--- config.mk ---
export PLATFORM = asap7
export DESIGN_NAME = update_dispatch
export DESIGN_NICKNAME = d
export VERILOG_FILES = /design/src/rtl/hft_pkg.sv /design/src/rtl/update_fifo.sv /design/src/rtl/update_dispatch.sv
export SDC_FILE = /design/constraint.sdc
export NUM_CORES = 1
export LEC_CHECK = 0
export BUFFER_PORTS_ARGS = -buffer_cell BUFx2_ASAP7_75t_R
export CORE_MARGIN = 3
export CORE_UTILIZATION = 46
export CORNER = WC
export DETAILED_ROUTE_END_ITERATION = 16
export PLACE_DENSITY = 0.65
export SKIP_CTS_REPAIR_TIMING = 1
export SLEW_MARGIN = 20
export SYNTH_ARGS = -nofsm -noshare
export SYNTH_HDL_FRONTEND = slang
export SYNTH_HIERARCHICAL = 1
export SYNTH_MINIMUM_KEEP_SIZE = 0
export SYNTH_SLANG_ARGS = --single-unit
--- constraint.sdc ---
# times in ps, capacitances in fF
create_clock -name clk -period 1528 [get_ports clk]
set_clock_uncertainty 5 [all_clocks]
set_input_delay 305.6 -clock clk [delete_from_list [all_inputs] [get_ports clk]]
set_output_delay 305.6 -clock clk [all_outputs]
set_load 1 [all_outputs]
--- src/rtl/hft_pkg.sv ---
// Shared update types for the dispatch path. Vertex/weight widths normally come from
// Const.vh; the guarded defaults below apply only when that header has not been read.
`ifndef PRED_WIDTH
`define PRED_WIDTH 7
`endif
`ifndef WEIGHT_WIDTH
`define WEIGHT_WIDTH 15
`endif

package hft_pkg;

  localparam int VERTEX_W = `PRED_WIDTH + 1;
  localparam int WEIGHT_W = `WEIGHT_WIDTH + 1;

  typedef struct packed {
    logic [VERTEX_W-1:0] src;
    logic [VERTEX_W-1:0] dst;
    logic [WEIGHT_W-1:0] e;
  } update_t;

  typedef enum logic [1:0] {
    IDLE,
    LOAD,
    RUN,
    RETIRE
  } dispatch_state_t;

  localparam logic [15:0] STAT_MAX = 16'hFFFF;

  // Statistics counters stick at all-ones instead of wrapping.
  function automatic logic [15:0] sat_inc(input logic [15:0] v);
    return (v == STAT_MAX) ? v : v + 16'd1;
  endfunction

endpackage

--- src/rtl/update_fifo.sv ---
// Circular update queue with a registered occupancy count; full/empty come from the count.
module update_fifo
  import hft_pkg::*;
#(
  parameter int DEPTH = 8
) (
  input  logic    clk,
  input  logic    reset,
  input  logic    push,
  input  logic    pop,
  input  update_t din,
  output update_t dout,
  output logic    full,
  output logic    empty
);

  localparam int AW = $clog2(DEPTH);

  update_t         mem [DEPTH];
  logic [AW-1:0]   wr_ptr;
  logic [AW-1:0]   rd_ptr;
  logic [AW:0]     count;
  logic            do_push;
  logic            do_pop;

  // A push is judged against the pre-pop occupancy, so a write into a full queue is lost
  // even when the head leaves in the same cycle.
  assign full    = (count == (AW+1)'(DEPTH));
  assign empty   = (count == '0);
  assign do_push = push && !full;
  assign do_pop  = pop && !empty;
  assign dout    = mem[rd_ptr];

  always_ff @(posedge clk) begin
    if (reset) begin
      wr_ptr <= '0;
      rd_ptr <= '0;
      count  <= '0;
    end else begin
      if (do_push) wr_ptr <= wr_ptr + 1'b1;
      if (do_pop)  rd_ptr <= rd_ptr + 1'b1;
      case ({do_push, do_pop})
        2'b10:   count <= count + 1'b1;
        2'b01:   count <= count - 1'b1;
        default: count <= count;
      endcase
    end
  end

  always_ff @(posedge clk) begin
    if (do_push) mem[wr_ptr] <= din;
  end

endmodule

--- src/rtl/update_dispatch.sv ---
// Feeds queued host edge updates one at a time to the graph container, with a RUN watchdog.
// Define DISPATCH_STATS_EN to build the saturating drop/done statistics counters.
module update_dispatch
  import hft_pkg::*;
#(
  parameter int DEPTH   = 8,
  parameter int TIMEOUT = 4096
) (
  input  logic                 clk,
  input  logic                 reset,
  input  logic                 wr_en,
  input  logic [`PRED_WIDTH:0]   wr_src,
  input  logic [`PRED_WIDTH:0]   wr_dst,
  input  logic [`WEIGHT_WIDTH:0] wr_e,
  output logic                 full,
  output logic [`PRED_WIDTH:0]   u_src,
  output logic [`PRED_WIDTH:0]   u_dst,
  output logic [`WEIGHT_WIDTH:0] u_e,
  output logic                 container_reset,
  input  logic                 container_done,
  output logic                 upd_done,
  output logic                 upd_timeout,
  output logic                 busy,
  output logic [15:0]          drop_cnt,
  output logic [15:0]          done_cnt
);

  localparam int              WD_W    = $clog2(TIMEOUT);
  localparam logic [WD_W-1:0] WD_LAST = WD_W'(TIMEOUT - 1);

  dispatch_state_t state;
  logic [WD_W-1:0] watchdog;
  update_t         wr_upd;
  update_t         head;
  update_t         cur;
  logic            fifo_empty;
  logic            pop;

  assign wr_upd = '{src: wr_src, dst: wr_dst, e: wr_e};
  assign pop    = (state == LOAD);

  update_fifo #(.DEPTH(DEPTH)) u_fifo (
    .clk   (clk),
    .reset (reset),
    .push  (wr_en),
    .pop   (pop),
    .din   (wr_upd),
    .dout  (head),
    .full  (full),
    .empty (fifo_empty)
  );

  assign u_src = cur.src;
  assign u_dst = cur.dst;
  assign u_e   = cur.e;
  assign busy  = (state != IDLE) || !fifo_empty;

  // The retire pulses are raised on the RUN exit edge so they are high for the RETIRE cycle.
  always_ff @(posedge clk) begin
    if (reset) begin
      state           <= IDLE;
      cur             <= '0;
      container_reset <= 1'b1;
      upd_done        <= 1'b0;
      upd_timeout     <= 1'b0;
      watchdog        <= '0;
    end else begin
      upd_done    <= 1'b0;
      upd_timeout <= 1'b0;
      case (state)
        IDLE: begin
          container_reset <= 1'b1;
          if (!fifo_empty) state <= LOAD;
        end
        LOAD: begin
          cur             <= head;
          container_reset <= 1'b0;
          state           <= RUN;
        end
        RUN: begin
          if (container_done) begin
            container_reset <= 1'b1;
            upd_done        <= 1'b1;
            state           <= RETIRE;
          end else if (watchdog == WD_LAST) begin
            container_reset <= 1'b1;
            upd_timeout     <= 1'b1;
            state           <= RETIRE;
          end else begin
            watchdog <= watchdog + 1'b1;
          end
        end
        RETIRE: begin
          watchdog <= '0;
          state    <= IDLE;
        end
        default: state <= IDLE;
      endcase
    end
  end

`ifdef DISPATCH_STATS_EN
  logic [15:0] drop_q;
  logic [15:0] done_q;

  // Counted on the same edges that drop a write or raise upd_done.
  always_ff @(posedge clk) begin
    if (reset) begin
      drop_q <= '0;
      done_q <= '0;
    end else begin
      if (wr_en && full)                   drop_q <= sat_inc(drop_q);
      if (state == RUN && container_done) done_q <= sat_inc(done_q);
    end
  end

  assign drop_cnt = drop_q;
  assign done_cnt = done_q;
`else
  assign drop_cnt = '0;
  assign done_cnt = '0;
`endif

endmodule

---- Word level (Yosys, flattened, before mapping) ----
Memory sizes are Yosys's and may differ from the RTL's. A register that Yosys moved wholly into a read port is not among the register bits.
Cells that the tools add are included.
storage, ports and cells
  memories ................................ 1
  bits of input ports ..................... 36
  word-level logic and storage cells ...... 57
  memory bits (writable) .................. 256
  bits in registers ....................... 27
  output and inout bits ................... 69
cells by class
  reduce and logical (&&, ||, !) cells .... 16
  bitwise gates (word level) .............. 1
  add/subtract/negate cells ............... 5
  eq/ne operators ......................... 11
  mux-type cells .......................... 15
memories
  name        words  bits a word  rd ports  clocked after memory_dff  wr ports  RTL line           text
  u_fifo.mem  8      32           1         1                         1         update_fifo.sv:19  update_t mem [DEPTH];
operators with widths
  kind                                                 count
  two-way mux 12 bit                                   2
  case mux 12 bit (2 select lines)                     1
  adder 12 x 1 -> 12 bit, second input constant        1
  equality test 12 bit, second input constant          1
  case mux 2 bit (4 select lines)                      1
  case mux 4 bit (2 select lines)                      1
  adder 3 x 1 -> 3 bit, second input constant          2
  equality test 2 bit, second input constant           3
  two-way mux 1 bit                                    6
  two-way mux 2 bit                                    3
  != test 2 bit, second input constant                 3
  nonzero test 2 bit                                   3
  adder 4 x 1 -> 4 bit, second input constant          1
  equality test 2 x 1 -> 1 bit, second input constant  2
  equality test 4 bit, second input constant           1
  logical NOT 4 bit                                    1
  AND reduction 2 bit                                  2
  subtractor 4 x 1 -> 4 bit, second input constant     1
  != test 3 bit, second input constant                 1
  case mux 1 bit (3 select lines)                      1
  AND reduction 3 bit                                  1
  nonzero test 3 bit                                   1
  OR reduction 3 bit                                   1
  logical AND 1 bit                                    2
  other kinds (5)                                      6

---- Depth between registers and ports, before layout ----
Gate-level depths: netlist (run 1).
  depth in word-level cells ............... 5
  gate-level depth with buffers ........... 12
  gate-level depth less buffers ........... 9

---- Hierarchy ----
The synthesis (run 1) kept the hierarchy.
modules (own cells, without submodules)
  module           seq. area each (µm²)  area each (µm²)  instances  cells each
  update_fifo      78.440                194.001          1          1437
  update_dispatch  14.288                36.435           1          317

---- Worst setup path after synthesis (run 1) ----
Ideal clock, no wire load.
  path type ............................... input to register
  start ................................... input wr_en
  end ..................................... register u_fifo.count[2]
  stages on the path ...................... 9
  data arrival time ....................... 640.4 ps
  data required time ...................... 1513.7 ps
  library setup time ...................... 9.3 ps
  slack ................................... 873.3 ps
  path buffers ............................ 2
  cell sequence ........................... BUFx2 OAI21x1 OA211x2 BUFx2 FAx1 INVx1 OA211x2 AO22x1 AO21x1
between the ends
  longest elaborated chain between the ends .. 3
  elaborated cells between the ends (all ways) .. 5
  those cells by class .................... 2 x eq/ne; 1 x mux; 2 x reduce/logical
RTL lines
  element                                                                RTL line               text
  from (decl)                                                            update_dispatch.sv:11  input logic wr_en,
  logical AND 1 bit *                                                    update_fifo.sv:30      assign do_push = push && !full;
  equality test 2 x 1 -> 1 bit or equality test 2 bit (tied branches)    update_fifo.sv:42      case ({do_push, do_pop})
  case mux 4 bit (2 select lines) or nonzero test 2 bit (tied branches)  -
  to (signal assigned)                                                   update_fifo.sv:43      2'b10: count <= count + 1'b1;
  to (signal assigned)                                                   update_fifo.sv:44      2'b01: count <= count - 1'b1;
  to (signal assigned)                                                   update_fifo.sv:45      default: count <= count;
  to (decl)                                                              update_fifo.sv:22      logic [AW:0] count;
Mark *: on every way between the ends. The rest lies on a longest branch, timed or not.
A chain may end at the register's enable or synchronous reset.

---- Final worst setup path (run 1) ----
  start ................................... input wr_en
  end ..................................... memory u_fifo/mem[7][16] (netlist bit)
between the ends
  longest elaborated chain between the ends .. 3
RTL lines
  element                                  RTL line           text
  logical AND 1 bit                        update_fifo.sv:30
  two-way mux 1 bit                        update_fifo.sv:51  if (do_push) mem[wr_ptr] <= din;
  two-way mux 1 bit (not written as such)  update_fifo.sv:51
  to (decl)                                update_fifo.sv:19
Every way passes these cells.

==> results.ini, run 1 <==
[cts]
cts_tree=built
path_clk_slew_ps=24
worstSkewPairLatency_ps=126
htree_num_levels=1
clockBufferDepth=3
cts.sinks=318
cts_buffers=19
clk_root_buffer_cell=BUFx8

[worst_setup_path]
path_class=in2reg
end_kind=flop
max_stage_delay_ps=149
worstPathCellList=BUFx2, OA211x2, BUFx2, BUFx6f, AND3x1, AO21x1
critPathMaxFanout=60
r2r-end=u_fifo/mem[7][16]
crit_path_top_delay_cell=BUFx2
r2r_start=u_fifo/count[0]
cp-start-kind=input port
reg2reg_setup_slack_ps=783
cp_num_buf_inv=3
cp.required_ps=1624
cpLargestDelayFamily=buffers and inverters
reg2regPathDepth=6
worstPathArrival_ps=862
cpMostUsedCell=BUFx2

[placed_design]
place_inst=1827
port-buffer-count=72
postPlaceCellArea_um2=223
dp_hpwl_um=3130
dp_slack_ps=659
gp_congestion=0.542

[cells_and_area]
area_growth_pct=0.829
final_cells=1869
final_nets=1730
drive_above_1_share_pct=34.2
fillers=2452
n_antenna_cell=0
regArea_um2=92.8
final_common_cell=DFFHQNx1
stdcell_area_um2=232
mostFrequentLayoutCells=DFFHQNx1, AOI21x1, AO21x2
multi_input_area_um2=109

[sta]
finalCriticalPeriod_ps=766
max_slew_margin_pct=22.8
max_freq_ghz=1.31
slew_violations=0
final-setup-viol-count=0
tightestPinTransition_ps=247
finalCritPeriodShare_pct=50.1
setup_slack_ps=762
hold_viol=0
finalSetupTns_ps=0
rsz0062_at_grt=no

[floorplan]
dieArea_um2=805
rows=82
die_height_um=28.4
die_x_um=28.4
ioPinCount=105
start_util_pct=46.6
core_um2=495

[synth]
synth_cells=1754
syn_area_per_cell_um2=0.131
ys_seq_area_share_pct=40.2
synth-seq-cells=318
async_reset_ff_share_pct=0
ys.flop_type=DFFHQNx1
yosysUniqueCellTypes=41
synth_area_um2=230
synth_warnings=33

[detailed_routing]
drt-wirelength-per-cell_um=2.73
dr.pass1.iters=4
wl_m4_um=393
viasPerCell=8.08
drt_wl_total_um=5110
drtAntennaViolNets=0
wirelength_m2_um=2090
drc=0
wl_m3_um=2410
drt_iter0_drc=315
vias=15093

[power]
power.density_mw_per_mm2=2900
peakVddDrop_uv=1140
p_total_uw=674
p_leak_uw=2.83

[job]
cap_violations=0

[hold_path]
holdPathEnd=u_fifo/mem[7][9]
holdCritPathClass=reg2reg
min_delay_path_depth=2
min_from=u_fifo/mem[7][9]

[outcome]
status=completed

[global_routing]
track_usage_pct=7.43
grt_max_degree=75
grt_pass1_wl_um=7670
grt_pass1_vias=13442
grt.overflow.total=0

[per-layer routing]
layer	track usage (%)	vias to the layer above	part of all wire, %
M1	-	5789	-
M2	17.9	8418	41
M3	14.8	770	47
M4	1.14	114	7.7
M5	2.11	2	4.2
M6	0	0	0
M7	0	-	0
[Yosys cell counts, types with 2 or more instances]
cell type / number / share of area [%]
AND2x2: 18 / 0.68
AND3x1: 42 / 1.6
AND4x1: 5 / 0.22
AND5x1: 2 / 0.10
AO21x1: 136 / 5.2
AO21x2: 189 / 8.4
AOI211x1: 2 / 0.15
AOI21x1: 225 / 11
BUFx12f: 23 / 2.6
BUFx2: 137 / 4.3
BUFx3: 46 / 1.7
BUFx4: 8 / 0.35
BUFx5: 2 / 0.10
BUFx6f: 4 / 0.25
DFFHQNx1: 318 / 40
INVx1: 161 / 3.1
NAND2x1: 102 / 3.9
NOR2x1: 7 / 0.27
OA211x2: 138 / 7.0
OA21x2: 37 / 1.6
OAI21x1: 40 / 2.0
OR2x2: 42 / 1.6
OR3x1: 42 / 1.6
OR4x1: 6 / 0.27
OR4x2: 4 / 0.20
OR5x1: 3 / 0.15
[flip-flops by register name, indices dropped and copies added (netlist names), named ones only]
register	flops
u_fifo/rd_ptr	3
watchdog	12
container_reset	1
u_e	16
state	2
upd_done	1
u_fifo/count	4
u_fifo/wr_ptr	3
u_dst	8
u_fifo/mem	256
u_src	8
upd_timeout	1
[power breakdown]
group	internal, uW	leakage (uW)	switching [uW]	total (uW)
Clock	78.8	0.160	67.6	147
Combinational	121	1.71	97.5	221
Sequential	272	0.966	33.5	307
[metrics by stage]
stage | hold slack [ps] | utilization, %
final | 92.2 | 46.9
after global routing | 95.1 | 46.9
after CTS | 92.4 | 46.6
after detailed placement | 91.7 | 45.1
after global placement | 91.4 | 44.9
after floorplan | 89.6 | -
[cell families (layout without fill, tap and decap cells)]
family	count (synthesis)	after routing	synth area share, %
compound gates	773	773	36.1
xor+xnor	3	3	0.215
fa+ha+maj	1	1	0.0886
buf+inv	381	301	12.5
flops	318	318	40.2
other cells	1	32	0.0190
simple gates	277	277	10.9
[worst register-to-register path, stage by stage, from the launching register on]
cell	delay, ps
DFFHQNx1	117
NAND3x2	71
OA211x2	117
BUFx2	153
BUFx6f	110
AND3x1	124
AO21x1	25
[final cells by class]
class,count,share of cell area (%)
clock buffer,31,3.21
clock inverter,2,0.182
inverter,161,3.07
multi-input combinational,1054,46.9
sequential,318,39.9
tap,164,2.06
tie,32,0.602
timing repair buffer,107,4.05
[worst max path at each step]
stage	from	end	depth (start not counted)
floorplan	wr_en	u_fifo/count[2]	9
global placement	wr_en	u_fifo/mem[7][15]	6
detailed placement	wr_en	u_fifo/mem[7][10]	6
CTS	u_fifo/count[3]	busy	4
global route	u_fifo/count[3]	busy	4
finish	wr_en	u_fifo/mem[7][16]	6
(Power assumes the default switching activity.)
==> run 2, diff against run 1 <==
- clock period: 1528 -> 780 ps (I/O delays scaled with it)
==> results.ini, run 2 (synthesis results as in run 1) <==
[detailed_routing]
drt-wirelength-per-cell_um=2.76  ; was 2.73 um
vias=15003  ; was 15,093
dr.pass1.iters=6  ; was 4
drt_iter0_drc=308  ; was 315
drt_wl_total_um=5160  ; was 5110 um
drtAntennaViolNets=0  ; unchanged
drc=0  ; unchanged
viasPerCell=8.01  ; was 8.08

[worst_setup_path]
r2r_start=state[1]  ; was u_fifo/count[0]
r2r-end=u_fifo/count[2]  ; was u_fifo/mem[7][16]
reg2reg_setup_slack_ps=227  ; was 783 ps
worstPathArrival_ps=484  ; was 862 ps
cp-start-kind=flop  ; was input port
path_class=reg2out  ; was in2reg
cp.required_ps=619  ; was 1624 ps
reg2regPathDepth=8  ; was 6
critPathMaxFanout=38  ; was 60
end_kind=primary output  ; was flop

[power]
p_total_uw=1340  ; was 674 uW
peakVddDrop_uv=2180  ; was 1140 uV
p_leak_uw=2.88  ; was 2.83 uW
power.density_mw_per_mm2=5730  ; was 2900 mW/mm2

[global_routing]
grt_pass1_vias=13205  ; was 13,442
track_usage_pct=7.48  ; was 7.43%
grt.overflow.total=0  ; unchanged
grt_pass1_wl_um=7690  ; was 7670 um
grt_max_degree=93  ; was 75

[cells_and_area]
mostFrequentLayoutCells=DFFHQNx1, AOI21x1, AO21x2  ; unchanged
largest_reg_flops=256  ; unchanged
final_common_cell=DFFHQNx1  ; unchanged
largest-register=u_fifo/mem  ; unchanged
post-route-util_pct=47.3  ; was 46.9%
final_nets=1733  ; was 1,730
drive_above_1_share_pct=34.3  ; was 34.2%
area_growth_pct=1.54  ; was 0.829%
n_antenna_cell=0  ; unchanged

[sta]
slew_violations=0  ; unchanged
hold_viol=0  ; unchanged
finalSetupTns_ps=0  ; unchanged
tightestPinTransition_ps=243  ; was 247 ps
max_freq_ghz=1.55
final-setup-viol-count=0  ; unchanged
finalCritPeriodShare_pct=82.7
max_slew_margin_pct=24.0  ; was 22.8%
finalCriticalPeriod_ps=645
rsz0062_at_grt=no  ; unchanged

[floorplan]
rows=82  ; unchanged
core_um2=495  ; unchanged
die_height_um=28.4  ; unchanged
dieArea_um2=805  ; unchanged
ioPinCount=105  ; unchanged
start_util_pct=46.6  ; unchanged
die_x_um=28.4  ; unchanged

[cts]
clockBufferDepth=3  ; unchanged
cts.sinks=318  ; unchanged
path_clk_slew_ps=22  ; was 24 ps
cts_buffers=20  ; was 19
htree_num_levels=1  ; unchanged
cts_tree=built  ; unchanged
worstSkewPairLatency_ps=128  ; was 126 ps
clk_root_buffer_cell=BUFx8  ; unchanged

[hold_path]
min_delay_path_depth=2  ; unchanged
holdCritPathClass=in2reg  ; was reg2reg
min_from=container_done  ; was u_fifo/mem[7][9]
holdPathEnd=upd_done  ; was u_fifo/mem[7][9]

[placed_design]
port-buffer-count=72  ; unchanged
gp_congestion=0.541  ; was 0.542
dp_hpwl_um=3130  ; about the same

[job]
cap_violations=0  ; unchanged

[outcome]
status=completed  ; unchanged

==> run 2: changes by cell type in the layout (fill, tap and decap cells not counted), sizes merged <==
cell | before | now
BUF | 138 | 142
==> run 2: metrics by stage <==
step	setup WS (ps)	hold slack, ps	area, um2	instances
global route	119	61.8	234	1873
detailed placement	233	91.8	223	1826
finish	135	66.3	234	1873
floorplan	177	89.6	232	1785
global placement	236	91.5	223	1826
CTS	135	60.7	231	1861
==> run 2: how the worst max path moves through the flow <==
stage	from	endpoint	slack [ps]
after global routing	state[0]	busy	119
after detailed placement	state[1]	u_fifo/count[2]	233
after floorplan	state[0]	u_fifo/count[2]	177
final	state[0]	busy	135
after global placement	state[1]	u_fifo/count[2]	236
after CTS	state[0]	busy	135
==> run 2: power breakdown <==
part / switching [uW] / internal [uW] / total [uW]
Combinational: 194 / 240 / 436
Clock: 136 / 169 / 305
Sequential: 65.7 / 533 / 600
Total: 395 / 942 / 1340
==> run 2: layout make-up <==
class / count / area [um2]
Tap cell: 164 / 4.78
Clock inverter: 2 / 0.510
Sequential cell: 318 / 92.8
Inverter: 161 / 7.13
Timing Repair Buffer: 109 / 10.4
Tie cell: 32 / 1.40
Clock buffer: 33 / 8.06
Multi-Input combinational cell: 1054 / 109
Fill cell: 2507 / 261
==> run 2: metal layers <==
metal / vias to the layer above / track usage, % / wire length (um)
M4: 112 / 1.68 / 441
M7: - / 0 / 0
M2: 8399 / 17.4 / 2050
M1: 5797 / - / -
M5: 0 / 1.92 / 208
M3: 695 / 15.1 / 2460
M6: 0 / 0 / 0
==> run 2: critical path, stage by stage, from the launching register on <==
cell and delay [ps]:
DFFHQNx1 115, INVx2 39, BUFx3 89, OR3x1 71, BUFx2 36
==> run 3, diff against run 2 <==
- ABC_AREA: default -> 1
- clock period: 780 -> 600 ps (I/O delays scaled with it)
==> results.ini, run 3 <==
[placed_design]
dp_slack_ps=74.7  ; was 233 ps
dp_hpwl_um=2640  ; was 3130 um
port-buffer-count=72  ; unchanged
gp_congestion=0.535  ; was 0.541
place_inst=1780  ; was 1,826

[global_routing]
grt_pass1_wl_um=6680  ; was 7690 um
grt_pass1_vias=12221  ; was 13,205
grt_max_degree=72  ; was 93
track_usage_pct=6.64  ; was 7.48%
grt.overflow.total=0  ; unchanged

[cells_and_area]
drive_above_1_share_pct=26.0  ; was 34.3%
final_nets=1684  ; was 1,733
final_cells=1814  ; was 1,873
multi_input_area_um2=102  ; was 109 um2
final_common_cell=AO21x1  ; was DFFHQNx1
fillers=2317  ; was 2,507
largest-register=u_fifo/mem  ; unchanged
regArea_um2=92.8  ; about the same
area_growth_pct=5.01  ; was 1.54%
n_antenna_cell=0  ; unchanged
mostFrequentLayoutCells=AO21x1, DFFHQNx1, OA21x2  ; was DFFHQNx1, AOI21x1, AO21x2
largest_reg_flops=256  ; unchanged

[power]
peakVddDrop_uv=4700  ; was 2180 uV
switching_share_pct=28.9  ; was 29.5%
intPower_uw=1260  ; was 942 uW
seq_power_share_pct=44.3  ; was 44.7%
p_switching_uw=514  ; was 395 uW
share_comb_of_total_power_pct=34.9  ; was 32.5%
p_total_uw=1780  ; was 1340 uW
power.density_mw_per_mm2=8000  ; was 5730 mW/mm2
p_leak_uw=2.75  ; was 2.88 uW
pwr-share-clk_pct=20.8  ; was 22.8%

[cts]
cts_buffers=19  ; was 20
htree_num_levels=1  ; unchanged
path_clk_slew_ps=24  ; was 22 ps
clk_root_buffer_cell=BUFx8  ; unchanged
clockBufferDepth=3  ; unchanged
cts.sinks=318  ; unchanged
cts_tree=built  ; unchanged
worstSkewPairLatency_ps=126  ; was 128 ps

[floorplan]
die_height_um=27.4  ; was 28.4 um
dieArea_um2=753  ; was 805 um2
start_util_pct=47.0  ; was 46.6%
ioPinCount=105  ; unchanged
die_x_um=27.4  ; was 28.4 um
rows=78  ; was 82
core_um2=450  ; was 495 um2

[synth]
ys_seq_area_share_pct=43.8  ; was 40.2%
synth_cells=1632  ; was 1,754
synth_commonest_cells=AO21x1, DFFHQNx1, OA21x2, NAND2x1, BUFx2  ; was DFFHQNx1, AOI21x1, AO21x2, INVx1, OA211x2
synth_area_um2=211  ; was 230 um2
async_reset_ff_share_pct=0  ; unchanged
ys.flop_type=DFFHQNx1  ; unchanged
yosysUniqueCellTypes=27  ; was 41
synth_top_area_share_pct=43.8  ; was 40.2%
ys_top_cells_by_area=DFFHQNx1, AO21x1, OA21x2  ; was DFFHQNx1, AOI21x1, AO21x2
synth_warnings=33  ; unchanged
yosysTopAreaCell=DFFHQNx1  ; unchanged
synth-seq-cells=318  ; unchanged
syn_area_per_cell_um2=0.130  ; was 0.131 um2
synth.most_common_cell=AO21x1  ; was DFFHQNx1

[worst_setup_path]
end_kind=flop  ; was primary output
worstPathArrival_ps=628  ; was 484 ps
cp.required_ps=698  ; was 619 ps
reg2reg_setup_slack_ps=70  ; was 227 ps
critPathMaxFanout=24  ; was 38
path_class=reg2reg  ; was reg2out
cp-start-kind=flop  ; unchanged

[detailed_routing]
drtAntennaViolNets=0  ; unchanged
viasPerCell=7.45  ; was 8.01
drt_iter0_drc=264  ; was 308
drt-wirelength-per-cell_um=2.37  ; was 2.76 um
dr.pass1.iters=3  ; was 6
drt_wl_total_um=4300  ; was 5160 um
drc=0  ; unchanged
vias=13507  ; was 15,003

[sta]
finalSetupTns_ps=0  ; unchanged
finalHoldWorstSlack_ps=18.7  ; was 66.3 ps
finalCritPeriodShare_pct=88.3
setup_slack_ps=70.0  ; was 135 ps
max_freq_ghz=1.89
final-setup-viol-count=0  ; unchanged
tightestPinTransition_ps=232  ; was 243 ps
max_slew_margin_pct=27.6  ; was 24.0%
slew_violations=0  ; unchanged
finalCriticalPeriod_ps=530
rsz0062_at_grt=no  ; unchanged
hold_viol=0  ; unchanged

[hold_path]
holdCritPathClass=in2reg  ; unchanged

[job]
cap_violations=0  ; unchanged

[outcome]
status=completed  ; unchanged

==> run 3: power by group through the flow <==
stage	Sequential, uW	Combinational (uW)	Clock (uW)
finish	788	619	370
global route	795	656	386
CTS	788	624	374
detailed placement	804	621	0
global placement	804	618	0
floorplan	797	541	0
==> run 3: final timing paths <==
check / startpoint / end / cells past startpoint
setup / recovery: u_fifo/count[0] / u_fifo/mem[3][21] / 6
setup reg to reg: u_fifo/count[0] / u_fifo/mem[3][21] / 6
hold / removal: container_done / upd_done / 2
hold reg to reg: container_reset / container_reset / 1
==> run 3: cells by family (layout without fill, tap and decap cells) <==
group	Yosys count	count (layout)	synth area share (%)
AOI/OAI and AO/OA	684	684	31.5
xor gates and xnor gates	5	5	0.379
adders and majority gates	1	1	0.0965
buffers and inverters	245	240	7.92
DFF	318	318	43.8
other	1	32	0.0207
and+or+nand+nor	378	378	16.3
==> run 3: cell type report <==
class	count	share of cell area, %
clock inverter	4	0.243
clock buffer	28	3.26
timing repair buffer	104	3.98
multi-input combinational	1068	45.9
sequential	318	41.8
inverter	104	2.15
tie	32	0.630
tap	156	2.05
==> run 3: layer usage <==
metal	vias to the layer above	GRT usage, %	wire [um]
M1	5394	-	-
M2	7424	16.0	1800
M3	586	13.5	2070
M4	101	1.51	333
M5	2	1.03	104
M6	0	0	0
M7	-	0	0
==> run 3: critical path, stage by stage, from the launching register on <==
cell and delay (ps):
DFFHQNx1 106, NAND2x2 38, OAI21x1 70, NOR2x2 85
NAND2x2 34, BUFx2 93, OA21x2 61
==> run 3: metrics by stage <==
step	cell area, um2	util, %
3_3_place_gp	214	47.5
4_1_cts	222	49.2
6_report	222	49.3
5_1_grt	222	49.3
2_1_floorplan	213	-
3_5_place_dp	214	47.5
